File: config.mk
export PLATFORM = ihp-sg13g2
export DESIGN_NAME = bin_search_guesser
export DESIGN_NICKNAME = d
export VERILOG_FILES = /design/src/rtl/bin_search_guesser.sv
export SDC_FILE = /design/constraint.sdc
export NUM_CORES = 1
export LEC_CHECK = 0
export BUFFER_PORTS_ARGS = -buffer_cell sg13g2_buf_2
export CORE_UTILIZATION = 45
export CTS_BUF_LIST = sg13g2_buf_8 sg13g2_buf_16
export DETAILED_ROUTE_END_ITERATION = 7
export PLACE_DENSITY = 0.65
export SKIP_LAST_GASP = 1
export SLEW_MARGIN = 20
export SYNTH_ARGS = -nofsm -noshare
export SYNTH_HDL_FRONTEND = slang
export SYNTH_SLANG_ARGS = --single-unit
File: constraint.sdc
create_clock -name clk -period 1.9 [get_ports clk]
set_clock_uncertainty 0.15 [all_clocks]
set_input_delay 0.19 -clock clk [delete_from_list [all_inputs] [get_ports clk]]
set_output_delay 0.19 -clock clk [all_outputs]
set_load 0.02 [all_outputs]
File: src/rtl/bin_search_guesser.sv
// Binary-search guesser: narrows [lo,hi] on lt/gt/eq feedback until eq.
// Optional stalled-responder watchdog: define BIN_SEARCH_TIMEOUT_EN.
module bin_search_guesser (
    input  logic       clk,
    input  logic       rst,
    input  logic       start,
    input  logic       cmp_valid,
    input  logic       cmp_lt,
    input  logic       cmp_gt,
    input  logic       cmp_eq,
    output logic [3:0] guess,
    output logic       guess_valid,
    output logic       busy,
    output logic       done,
    output logic [3:0] found,
    output logic       err,
    output logic [2:0] step_cnt
);

    typedef enum logic [1:0] {IDLE, ASK, DONE, ERR} state_t;

    state_t     state, state_nx;
    logic [4:0] lo, hi, lo_nx, hi_nx;
    logic [4:0] g5;
    logic [3:0] found_nx;
    logic [2:0] step_nx;
    logic       done_nx, err_nx;
    logic       accept, one_hot, wd_trip;

    assign guess       = 4'((lo + hi) >> 1);
    assign g5          = {1'b0, guess};
    assign guess_valid = (state == ASK);
    assign busy        = guess_valid;
    assign accept      = guess_valid & cmp_valid;
    assign one_hot     = ({cmp_lt, cmp_gt, cmp_eq} == 3'b100)
                       | ({cmp_lt, cmp_gt, cmp_eq} == 3'b010)
                       | ({cmp_lt, cmp_gt, cmp_eq} == 3'b001);

`ifdef BIN_SEARCH_TIMEOUT_EN
    logic [3:0] wd;

    // Fifteenth consecutive idle ASK cycle aborts the search
    assign wd_trip = guess_valid && !cmp_valid && (wd == 4'd14);

    always_ff @(posedge clk) begin
        if (rst || !guess_valid || cmp_valid)
            wd <= 4'd0;
        else
            wd <= wd + 4'd1;
    end
`else
    assign wd_trip = 1'b0;
`endif

    always_comb begin
        state_nx = state;
        lo_nx    = lo;
        hi_nx    = hi;
        found_nx = found;
        step_nx  = step_cnt;
        done_nx  = done;
        err_nx   = err;
        unique case (state)
            IDLE, DONE, ERR: begin
                if (start) begin
                    state_nx = ASK;
                    lo_nx    = 5'd0;
                    hi_nx    = 5'd15;
                    found_nx = 4'd0;
                    step_nx  = 3'd0;
                    done_nx  = 1'b0;
                    err_nx   = 1'b0;
                end
            end
            ASK: begin
                if (accept) begin
                    step_nx = step_cnt + 3'd1;
                    if (!one_hot) begin
                        state_nx = ERR;
                        err_nx   = 1'b1;
                    end else if (cmp_eq) begin
                        state_nx = DONE;
                        done_nx  = 1'b1;
                        found_nx = guess;
                    end else if (cmp_lt) begin
                        // Bounds would cross: feedback contradicts earlier answers
                        if (g5 == hi) begin
                            state_nx = ERR;
                            err_nx   = 1'b1;
                        end else begin
                            lo_nx = g5 + 5'd1;
                        end
                    end else begin
                        if (g5 == lo) begin
                            state_nx = ERR;
                            err_nx   = 1'b1;
                        end else begin
                            hi_nx = g5 - 5'd1;
                        end
                    end
                end else if (wd_trip) begin
                    state_nx = ERR;
                    err_nx   = 1'b1;
                end
            end
            default: state_nx = IDLE;
        endcase
    end

    always_ff @(posedge clk) begin
        if (rst) begin
            state    <= IDLE;
            lo       <= 5'd0;
            hi       <= 5'd15;
            found    <= 4'd0;
            step_cnt <= 3'd0;
            done     <= 1'b0;
            err      <= 1'b0;
        end else begin
            state    <= state_nx;
            lo       <= lo_nx;
            hi       <= hi_nx;
            found    <= found_nx;
            step_cnt <= step_nx;
            done     <= done_nx;
            err      <= err_nx;
        end
    end

endmodule

==> metrics, run 1 <==
status=finished, final reports clean; Final setup violation count=0; Worst Setup Start Kind=flop; Metal3 wire len=2250 um; antenna viol nets, final=0; Distinct cells, synth=33; GR Overflow Total=0; # rows=20; fin cells=253; Yosys Warn Count=1; Reg2Reg Depth=10; RR Endpoint=lo[4]; CP arrival=1.67 ns; drt first-iter violations=87; crit path from=lo[0]; pin count of the biggest net entering global routing=9; FF/Latch Area=0.00103 mm^2; Top Layer Used=Metal4; Top Ports=22; crit-path cells=buf_1, a21o_1, a21oi_2, mux2_1, xnor2_1, nand3_1, o21ai_1, buf_1, mux2_1, nor2_1; mux cell area share after synthesis=3.27%; fin crit period=1.80 ns; critical path class=reg2reg; IO Port Bufs=21; Mapped Cells=190; All-Layer GR Usage=5.94%; initial core utilization=46.9%; DR vias/cell=5.88; Metal4 WL=120 um; initial antenna violation count=0; first-pass GRT wire length=8620 um; ratio of cells with drive above 1 in the final layout=14.6%; FILL cells=365; CTS H-Tree Depth=2; wl on Metal2=3050 um; final hold vios=0; WP buf/inv=2; reg2reg start=lo[0]; largest family of logic cells by synthesized area=simple AND/OR/NAND/NOR gates; Util after Layout=56.1%; total CTS buffers=5; RePlAce Congestion=0.468; Hold Path Stages=2; CP Capture Type=flop; DP Cell Count=236; number of tapcells=0; DPL Wire Length=4200 um; Worst Min Path Start=rst; DRT Wirelength=5410 um; simple-gate share of the synthesized area=30.3%; total chip power=1090 uW; drt drc=0; DP Area=0.00308 mm^2; worst-path fanout max=8; power per cell area=327 mW/mm^2; Compound-Gate Fraction of Synth Area=13.5%; Mean Syn Cell Area=14.6 um^2; period utilisation layout=94.6%; CTS max path bufs=2; Leak Pwr=0.173 uW; number of global-route vias before repair=1418; Max Clk Rate=557 MHz; die height=114 um; Yosys reg bits=21; CTS tree=done; DR vias=1488; Pre-Repair DR Iteration Count=4; Clock Pin Slew Worst Setup and Hold Paths=0.03 ns; CP delay by family, top=compound AO/OA/AOI/OAI gates; Skew-Pair Late Insertion Delay=0.14 ns; Worst Hold Class=in2reg; clock root buffer=buf_8; Least-Margin Pin Slew=0.272 ns; r2r setup slk=0.10 ns; Final Net Count=259; max incr delay on CP=0.22 ns; hold path endpoint=lo[4]; Slew HR=89.1%; Area Overhead vs Synth=19.6%; diodes inserted=0; DIE WIDTH=114 um; worst vdd rail ir drop=3.09 mV; footprint of the multi-input gates=0.00155 mm^2; XOR/XNOR Fraction of Synth Area=8.89%; Synth Cell Area=0.00278 mm^2; Seq/Total Area, Yosys=37.1%; count of final max-slew check failures=0; die area=0.0129 mm^2; core area=0.00591 mm^2; DP Worst Slack=0.0278 ns; Worst EP required=1.77 ns; CTS Sinks=21; final worst slack=0.103 ns; final instance area=0.00332 mm^2; max_cap viols=0; max-fanout violation count=0; Crit-path slowest cell=dfrbpq_1; average wire per cell in the routed design=21.4 um
==> timing repair <==
action | CTS | global route
endpoints found under the setup margin | 0 | 12
setup buffers | 0 | 9
gates resized for setup | 0 | 0
hold buffers | 0 | 0
==> synthesized netlist by cell type <==
master	number	area [um^2]
tiehi	1	7.26
buf_4	2	29.0
a21oi_1	17	154
buf_8	1	23.6
a21o_1	5	63.5
nand3b_1	5	63.5
nand2b_1	12	109
mux2_1	5	90.7
buf_16	1	45.4
nor3_1	4	36.3
and3_2	1	12.7
or3_1	1	12.7
and2_2	2	21.8
buf_1	5	36.3
o21ai_1	7	63.5
a22oi_1	2	21.7
inv_1	8	43.5
nand3_1	15	136
and4_1	1	14.5
nor2b_1	5	45.4
buf_2	1	9.07
nand2_1	19	138
nor2_1	13	94.3
nand4_1	5	54.4
xnor2_1	10	145
a21oi_2	3	43.5
nor4_1	4	43.5
and3_1	2	25.4
and2_1	2	18.1
xor2_1	7	102
or4_1	1	14.5
a221oi_1	2	29.0
dfrbpq_1	21	1030
==> stage by stage <==
step / hold slack, ns / setup TNS [ns]
global placement: 0.124 / 0
CTS: 0.0514 / 0
floorplan: 0.112 / 0
finish: 0.0540 / 0
global route: 0.0565 / -0.00138
detailed placement: 0.146 / 0
==> worst max path at each step <==
stage                        to  slack (ns)  cells past startpoint
after floorplan           lo[3]        0.29                      9
after global placement    lo[2]        0.14                     10
after detailed placement  lo[2]        0.03                      9
after CTS                 lo[0]       0.009                      9
after global routing      lo[4]      -0.001                     10
final                     lo[4]        0.10                     10
==> worst register-to-register path, stage by stage (launching register included) <==
cell and delay, ns:
dfrbpq_1 0.22, buf_1 0.10, a21o_1 0.12, a21oi_2 0.12
mux2_1 0.20, xnor2_1 0.13, nand3_1 0.12, o21ai_1 0.15
buf_1 0.15, mux2_1 0.18, nor2_1 0.05
==> cells in the final DEF (no fill, tap or decap), drive strengths merged, types with 7 or more instances in the layout <==
master	Yosys	final
inv	8	11
a21oi	20	20
nand2b	12	12
dfrbpq	21	21
xor2	7	7
xnor2	10	10
nand3	15	15
nand2	19	19
buf	10	50
o21ai	7	7
tiehi	1	21
nor2	13	13
==> layer usage <==
metal | GRT usage, % | vias to the layer above
Metal1 | - | 777
Metal3 | 8.88 | 41
Metal2 | 15.7 | 670
Metal4 | 0 | 0
Metal5 | 0 | -
==> power breakdown <==
part	switching, uW	internal (uW)	total [uW]
logic	89.7	63.5	153
clock network	124	199	323
registers	7.39	604	612
==> flip-flops by register name, summed over array words and instances, names as in the netlist <==
register  flops
found         4
lo            5
hi            5
done          1
err           1
step_cnt      3
state         2
==> cell type report <==
cell class              count  share of cell area [%]
multi-input cells         150                    46.8
clock inverters             3                   0.492
flip-flops and latches     21                    31.0
clock buffers               5                    3.55
repair buffers             45                    12.3
inverters                   8                    1.31
tie cells                  21                    4.59
==> cells by family (layout without fill, tap and decap cells) <==
| logic type | count (synthesis) | count (layout) |
|---|---|---|
| AOI/OAI and AO/OA | 36 | 36 |
| xor gates and xnor gates | 17 | 17 |
| and+or+nand+nor | 92 | 92 |
| other | 1 | 21 |
| DFF | 21 | 21 |
| muxes | 5 | 5 |
| buffers and inverters | 18 | 61 |
Note: power is estimated with default switching activity, not from simulation.
==> inputs of run 2 (changes only) <==
--- a/config.mk
+++ b/config.mk
@@ -5,10 +5,12 @@
 export SDC_FILE = /design/constraint.sdc
 export NUM_CORES = 1
 export LEC_CHECK = 0
-export BUFFER_PORTS_ARGS = -buffer_cell sg13g2_buf_2
+export BUFFER_PORTS_ARGS = -buffer_cell sg13g2_buf_1
+export CAP_MARGIN = 10
 export CORE_UTILIZATION = 45
 export CTS_BUF_LIST = sg13g2_buf_8 sg13g2_buf_16
 export DETAILED_ROUTE_END_ITERATION = 7
+export GPL_TIMING_DRIVEN = 0
 export PLACE_DENSITY = 0.65
 export SKIP_LAST_GASP = 1
 export SLEW_MARGIN = 20
==> run 2 against run 1 <==
Against the previous run: hold slack gained 0.032 ns; critical path depth up 2; combinational power is essentially flat; wire length decreased by 3.6%; sequential power hardly changed; die area unchanged; non-clock buffer count is 4 higher; cell count is 1.6% higher; global-route usage shrank 0.13 points; sequential share of layout area decreased by 0.82 points; final area rose by 2.9%; clock power barely moved.
==> metrics, run 2 (synthesized netlist as in run 1, its figures left out) <==
status=finished, final reports clean; DIE WIDTH=114 um (unchanged); DP Cell Count=239 (+1.3%); pin count of the biggest net entering global routing=9 (unchanged); wl on Metal2=2840 um (-6.9%); worst vdd rail ir drop=7.27 mV (+130%); Worst EP required=1.76 ns (about the same); Hold Path Stages=2 (unchanged); r2r setup slk=0.11 ns (about the same); CP Capture Type=flop; hold path endpoint=err; initial core utilization=46.9% (unchanged); IO Port Bufs=20 (-4.8%); worst-path fanout max=8 (unchanged); Crit-path slowest cell=dfrbpq_1; Top Registers=hi x5, lo x5, found x4; critical path class=reg2reg; Top Layer Used=Metal4; final hold vios=0 (unchanged); clock root buffer=buf_8; first-pass GRT wire length=8320 um (-3.5%); Skew-Pair Late Insertion Delay=0.14 ns (about the same); Pre-Repair DR Iteration Count=4 (unchanged); total CTS buffers=5 (unchanged); quantity of hold-fixing buffers added after cts=0 (unchanged); CTS H-Tree Depth=2 (unchanged); drt first-iter violations=54 (-38%); final worst slack=0.107 ns (+0.00427 ns); Reg2Reg Depth=12 (+2); core area=0.00591 mm^2 (unchanged); Worst Hold Class=in2reg; initial antenna violation count=0 (unchanged); WP buf/inv=4 (+2); DPL Wire Length=4010 um (-4.7%); max-fanout violation count=0 (unchanged); number of tapcells=0 (unchanged); GR Overflow Total=0 (unchanged); drt drc=0 (unchanged); commonest non-fill, non-tap cells in the layout=buf_1 (36), tiehi (21), dfrbpq_1 (20), nand2_1 (19), a21oi_1 (17); Worst Setup Start Kind=flop; most common cell after layout, fill and taps aside=buf_1; Min Hold Slack=0.0861 ns (+0.0321 ns); CTS max path bufs=2 (unchanged); CTS tree=done; DRT Wirelength=5220 um (-3.6%); fin crit period=1.79 ns (-0.00427 ns); max incr delay on CP=0.19 ns (-0.03 ns); DR vias=1419 (-4.6%); number of global-route vias before repair=1450 (+2.3%); RePlAce Congestion=0.465 (-0.71%); CP arrival=1.65 ns (-0.02 ns); Final setup violation count=0 (unchanged); power per cell area=318 mW/mm^2 (-2.8%); die height=114 um (unchanged); CP delay by family, top=simple AND/OR/NAND/NOR gates; diodes inserted=0 (unchanged); Least-Margin Pin Slew=0.253 ns (-0.0191 ns); DP Worst Slack=-0.0651 ns (-0.0929 ns); RSZ-0062 raised after global routing=true; Top Ports=22 (unchanged); CTS Sinks=21 (unchanged); DR vias/cell=5.52 (-6.1%); Metal4 WL=91 um (-24%); Clock Pin Slew Worst Setup and Hold Paths=0.03 ns (about the same); Max Clk Rate=558 MHz (+0.24%); All-Layer GR Usage=5.81% (-0.13 points); fin cells=257 (+1.6%); # rows=20 (unchanged); count of final max-slew check failures=0 (unchanged); die area=0.0129 mm^2 (unchanged); max_cap viols=0 (unchanged); Slew HR=89.9% (+0.76 points); Leak Pwr=0.170 uW (-2.0%); average wire per cell in the routed design=20.3 um (-5.1%); period utilisation layout=94.4% (-0.22 points); RR Endpoint=lo[1]; Final Net Count=263 (+1.5%); antenna viol nets, final=0 (unchanged); Util after Layout=57.8% (+1.6 points); crit-path cells=buf_8, buf_4, nand4_1, and4_1, and2_2, mux2_1, xnor2_1, o21ai_1, buf_2, buf_4, or3_1, a21oi_1; Worst Min Path Start=start; Metal3 wire len=2290 um (+1.8%); reg2reg start=hi[0]; Area Overhead vs Synth=23.1%; ratio of cells with drive above 1 in the final layout=9.73% (-4.9 points); Critical Path Most Common Cell=buf_4
run 2: power breakdown:
part | switching (uW) | internal (uW) | total (uW)
sequential | 6.06 | 604 | 610
combinational | 90.5 | 66.0 | 156
clock | 122 | 199 | 321
total | 219 | 869 | 1090
run 2: timing repair:
item                                    CTS  global route
pin swaps                                 2             7
setup buffers                             1             9
gates cloned                              0             0
resized for setup                         2             9
endpoints found under the setup margin   10            13
run 2: how the worst max path moves through the flow:
stage                from     to  cells past startpoint
floorplan           hi[1]  lo[3]                      9
global placement    lo[1]  hi[4]                      9
detailed placement  lo[1]  lo[1]                     12
CTS                 hi[1]  lo[1]                     12
global route        hi[1]  hi[4]                     12
finish              hi[0]  lo[1]                     12
run 2: metrics by stage:
| step | TNS (ns) | total power, uW | instance area, um^2 |
|---|---|---|---|
| 2_1_floorplan | 0 | 713 | 2920 |
| 3_3_place_gp | 0 | 748 | 3070 |
| 3_5_place_dp | -0.267 | 753 | 3130 |
| 4_1_cts | -0.0211 | 1080 | 3290 |
| 5_1_grt | -0.0892 | 1130 | 3420 |
| 6_report | 0 | 1090 | 3420 |
run 2: layer usage:
layer | track usage (%) | vias up
Metal1 | - | 784
Metal3 | 9.91 | 19
Metal2 | 13.7 | 616
Metal4 | 0 | 0
Metal5 | 0 | -
run 2: cell type report:
cell class	count	area, um^2
clock buffer	5	118
sequential	21	1030
inverter	8	43.5
timing repair buffer	39	359
tie	21	152
buffer	10	143
multi-input combinational	150	1550
clock inverter	3	16.3
fill	354	2500
==> inputs of run 3 (changes only) <==
--- a/config.mk
+++ b/config.mk
@@ -11,7 +11,8 @@
 export CTS_BUF_LIST = sg13g2_buf_8 sg13g2_buf_16
 export DETAILED_ROUTE_END_ITERATION = 7
 export GPL_TIMING_DRIVEN = 0
-export PLACE_DENSITY = 0.65
+export PLACE_DENSITY = 0.7
+export REMOVE_ABC_BUFFERS = 1
 export SKIP_LAST_GASP = 1
 export SLEW_MARGIN = 20
 export SYNTH_ARGS = -nofsm -noshare
==> constraint.sdc (replaced) <==
create_clock -name clk -period 1.9 [get_ports clk]
set_clock_uncertainty 0.15 [all_clocks]
set_input_delay 0.19 -clock clk [delete_from_list [all_inputs] [get_ports clk]]
set_output_delay 0.19 -clock clk [all_outputs]
set_load 0.1 [all_outputs]
==> run 3 against run 2 <==
Against the previous run: sequential share of layout area grew 1.3 points; highest routed layer unchanged; non-clock buffer count shrank 5; first-iteration DRC count grew 26%; clock-buffer cell count is the same.
==> metrics, run 3 (synthesized netlist as in run 1, its figures left out) <==
status=finished, final reports clean; Util after Layout=55.3% (-2.5 points); Final setup violation count=0 (unchanged); Area Overhead vs Synth=17.8%; number of global-route vias before repair=1462 (+0.83%); average wire per cell in the routed design=20.4 um (+0.48%); number of tapcells=0 (unchanged); core area=0.00591 mm^2 (unchanged); final hold vios=0 (unchanged); Leak Pwr=0.174 uW (+2.3%); die height=114 um (unchanged); most common cell after layout, fill and taps aside=buf_1; commonest non-fill, non-tap cells in the layout=buf_1 (35), dfrbpq_1 (21), tiehi (21), nand2_1 (19), a21oi_1 (17); Top Registers=hi x5, lo x5, found x4; max-fanout violation count=0 (unchanged); CTS max path bufs=2 (unchanged); IO Port Bufs=21 (+5.0%); WP buf/inv=2 (-2); Min Hold Slack=0.0855 ns (-0.000660 ns); CP delay by family, top=simple AND/OR/NAND/NOR gates; DR vias/cell=5.75 (+4.1%); Pre-Repair DR Iteration Count=4 (unchanged); Worst Setup Start Kind=flop; critical path class=reg2reg; Least-Margin Pin Slew=0.424 ns (+0.171 ns); Max Clk Rate=560 MHz (+0.45%); antenna viol nets, final=0 (unchanged); initial antenna violation count=0 (unchanged); max incr delay on CP=0.17 ns (-0.02 ns); CTS tree=done; CTS Sinks=21 (unchanged); power per cell area=342 mW/mm^2 (+7.5%); drt first-iter violations=68 (+26%); worst vdd rail ir drop=4.44 mV (-39%); DP Worst Slack=-0.0656 ns (-0.000545 ns); Critical Path Most Common Cell=mux2_1; crit-path cells=buf_1, nand4_1, and4_1, and2_2, mux2_1, xnor2_1, o21ai_1, buf_4, mux2_1, nor2_1; DRT Wirelength=5140 um (-1.5%); CP Capture Type=flop; first-pass GRT wire length=8470 um (+1.8%); total CTS buffers=5 (unchanged); Crit-path slowest cell=dfrbpq_1; CTS H-Tree Depth=2 (unchanged); Worst EP required=1.77 ns (about the same); CP arrival=1.66 ns (about the same); initial core utilization=46.9% (unchanged); # rows=20 (unchanged); count of final max-slew check failures=0 (unchanged); clock root buffer=buf_8; All-Layer GR Usage=5.87% (+0.065 points); DIE WIDTH=114 um (unchanged); ratio of cells with drive above 1 in the final layout=7.94% (-1.8 points); Clock Pin Slew Worst Setup and Hold Paths=0.03 ns (about the same); FILL cells=364 (+2.8%); worst-path fanout max=8 (unchanged); RePlAce Congestion=0.478 (+2.8%); diodes inserted=0 (unchanged); Final Net Count=258 (-1.9%); fin crit period=1.78 ns (-0.00807 ns); GR Overflow Total=0 (unchanged); RSZ-0062 raised after global routing=true; Worst Hold Class=in2reg; DPL Wire Length=3930 um (-1.9%); DR vias=1449 (+2.1%); TNS Setup=0 ns (unchanged); Slew HR=83.1% (-6.8 points); drt drc=0 (unchanged); Top Ports=22 (unchanged); Skew-Pair Late Insertion Delay=0.14 ns (about the same); pin count of the biggest net entering global routing=9 (unchanged); period utilisation layout=93.9% (-0.42 points); final worst slack=0.115 ns (+0.00807 ns); die area=0.0129 mm^2 (unchanged); max_cap viols=0 (unchanged)
## run 3: cell types whose count changed in the layout (fill, tap and decap cells not counted)
| cell | change |
|---|---|
| dfrbpq_2 | -1 |
| dfrbpq_1 | +1 |
| buf_1 | -1 |
| buf_2 | +4 |
| buf_4 | -4 |
| buf_8 | -3 |
| buf_16 | -1 |
## run 3: stage by stage
step	instance area (um^2)	cells	total power [uW]
2_1_floorplan	2780	200	746
3_3_place_gp	2930	221	781
3_5_place_dp	3030	235	789
4_1_cts	3190	245	1110
5_1_grt	3270	252	1160
6_report	3270	252	1120
## run 3: metal layers
| metal | global-route usage, % | part of all wire, % | vias to the layer above | wire length (um) |
|---|---|---|---|---|
| Metal3 | 8.91 | 41 | 34 | 2120 |
| Metal1 | - | - | 775 | - |
| Metal5 | 0 | 0 | - | 0 |
| Metal2 | 15.1 | 55 | 640 | 2840 |
| Metal4 | 0.263 | 3.5 | 0 | 181 |
## run 3: worst paths after layout
check	start	end	slack [ns]	cells after the start
hold / removal	start	err	0.09	2
setup reg to reg	lo[1]	lo[4]	0.12	10
setup / recovery	lo[1]	lo[4]	0.12	10
hold reg to reg	state[1]	state[1]	0.13	2
## run 3: repair_timing
action	CTS	global route
pin swaps	1	2
hold endpoints to repair	0	0
setup buffers	2	7
endpoints found under the setup margin	3	12
hold buffers	0	0
resized for setup	4	5
## run 3: layout make-up
class                   instances  area (um^2)  area share [%]
tie cells                      21          152            4.66
multi-input cells             150         1550            47.5
clock buffers                   5          118            3.61
clock inverters                 3         16.3           0.499
flip-flops and latches         21         1030            31.5
inverters                       8         43.5            1.33
repair buffers                 44          357            10.9
## run 3: power by group
group / internal (uW) / total, uW / switching, uW
Sequential: 604 / 610 / 6.03
Clock: 199 / 320 / 121
Combinational: 57.6 / 189 / 131
Total: 861 / 1120 / 258
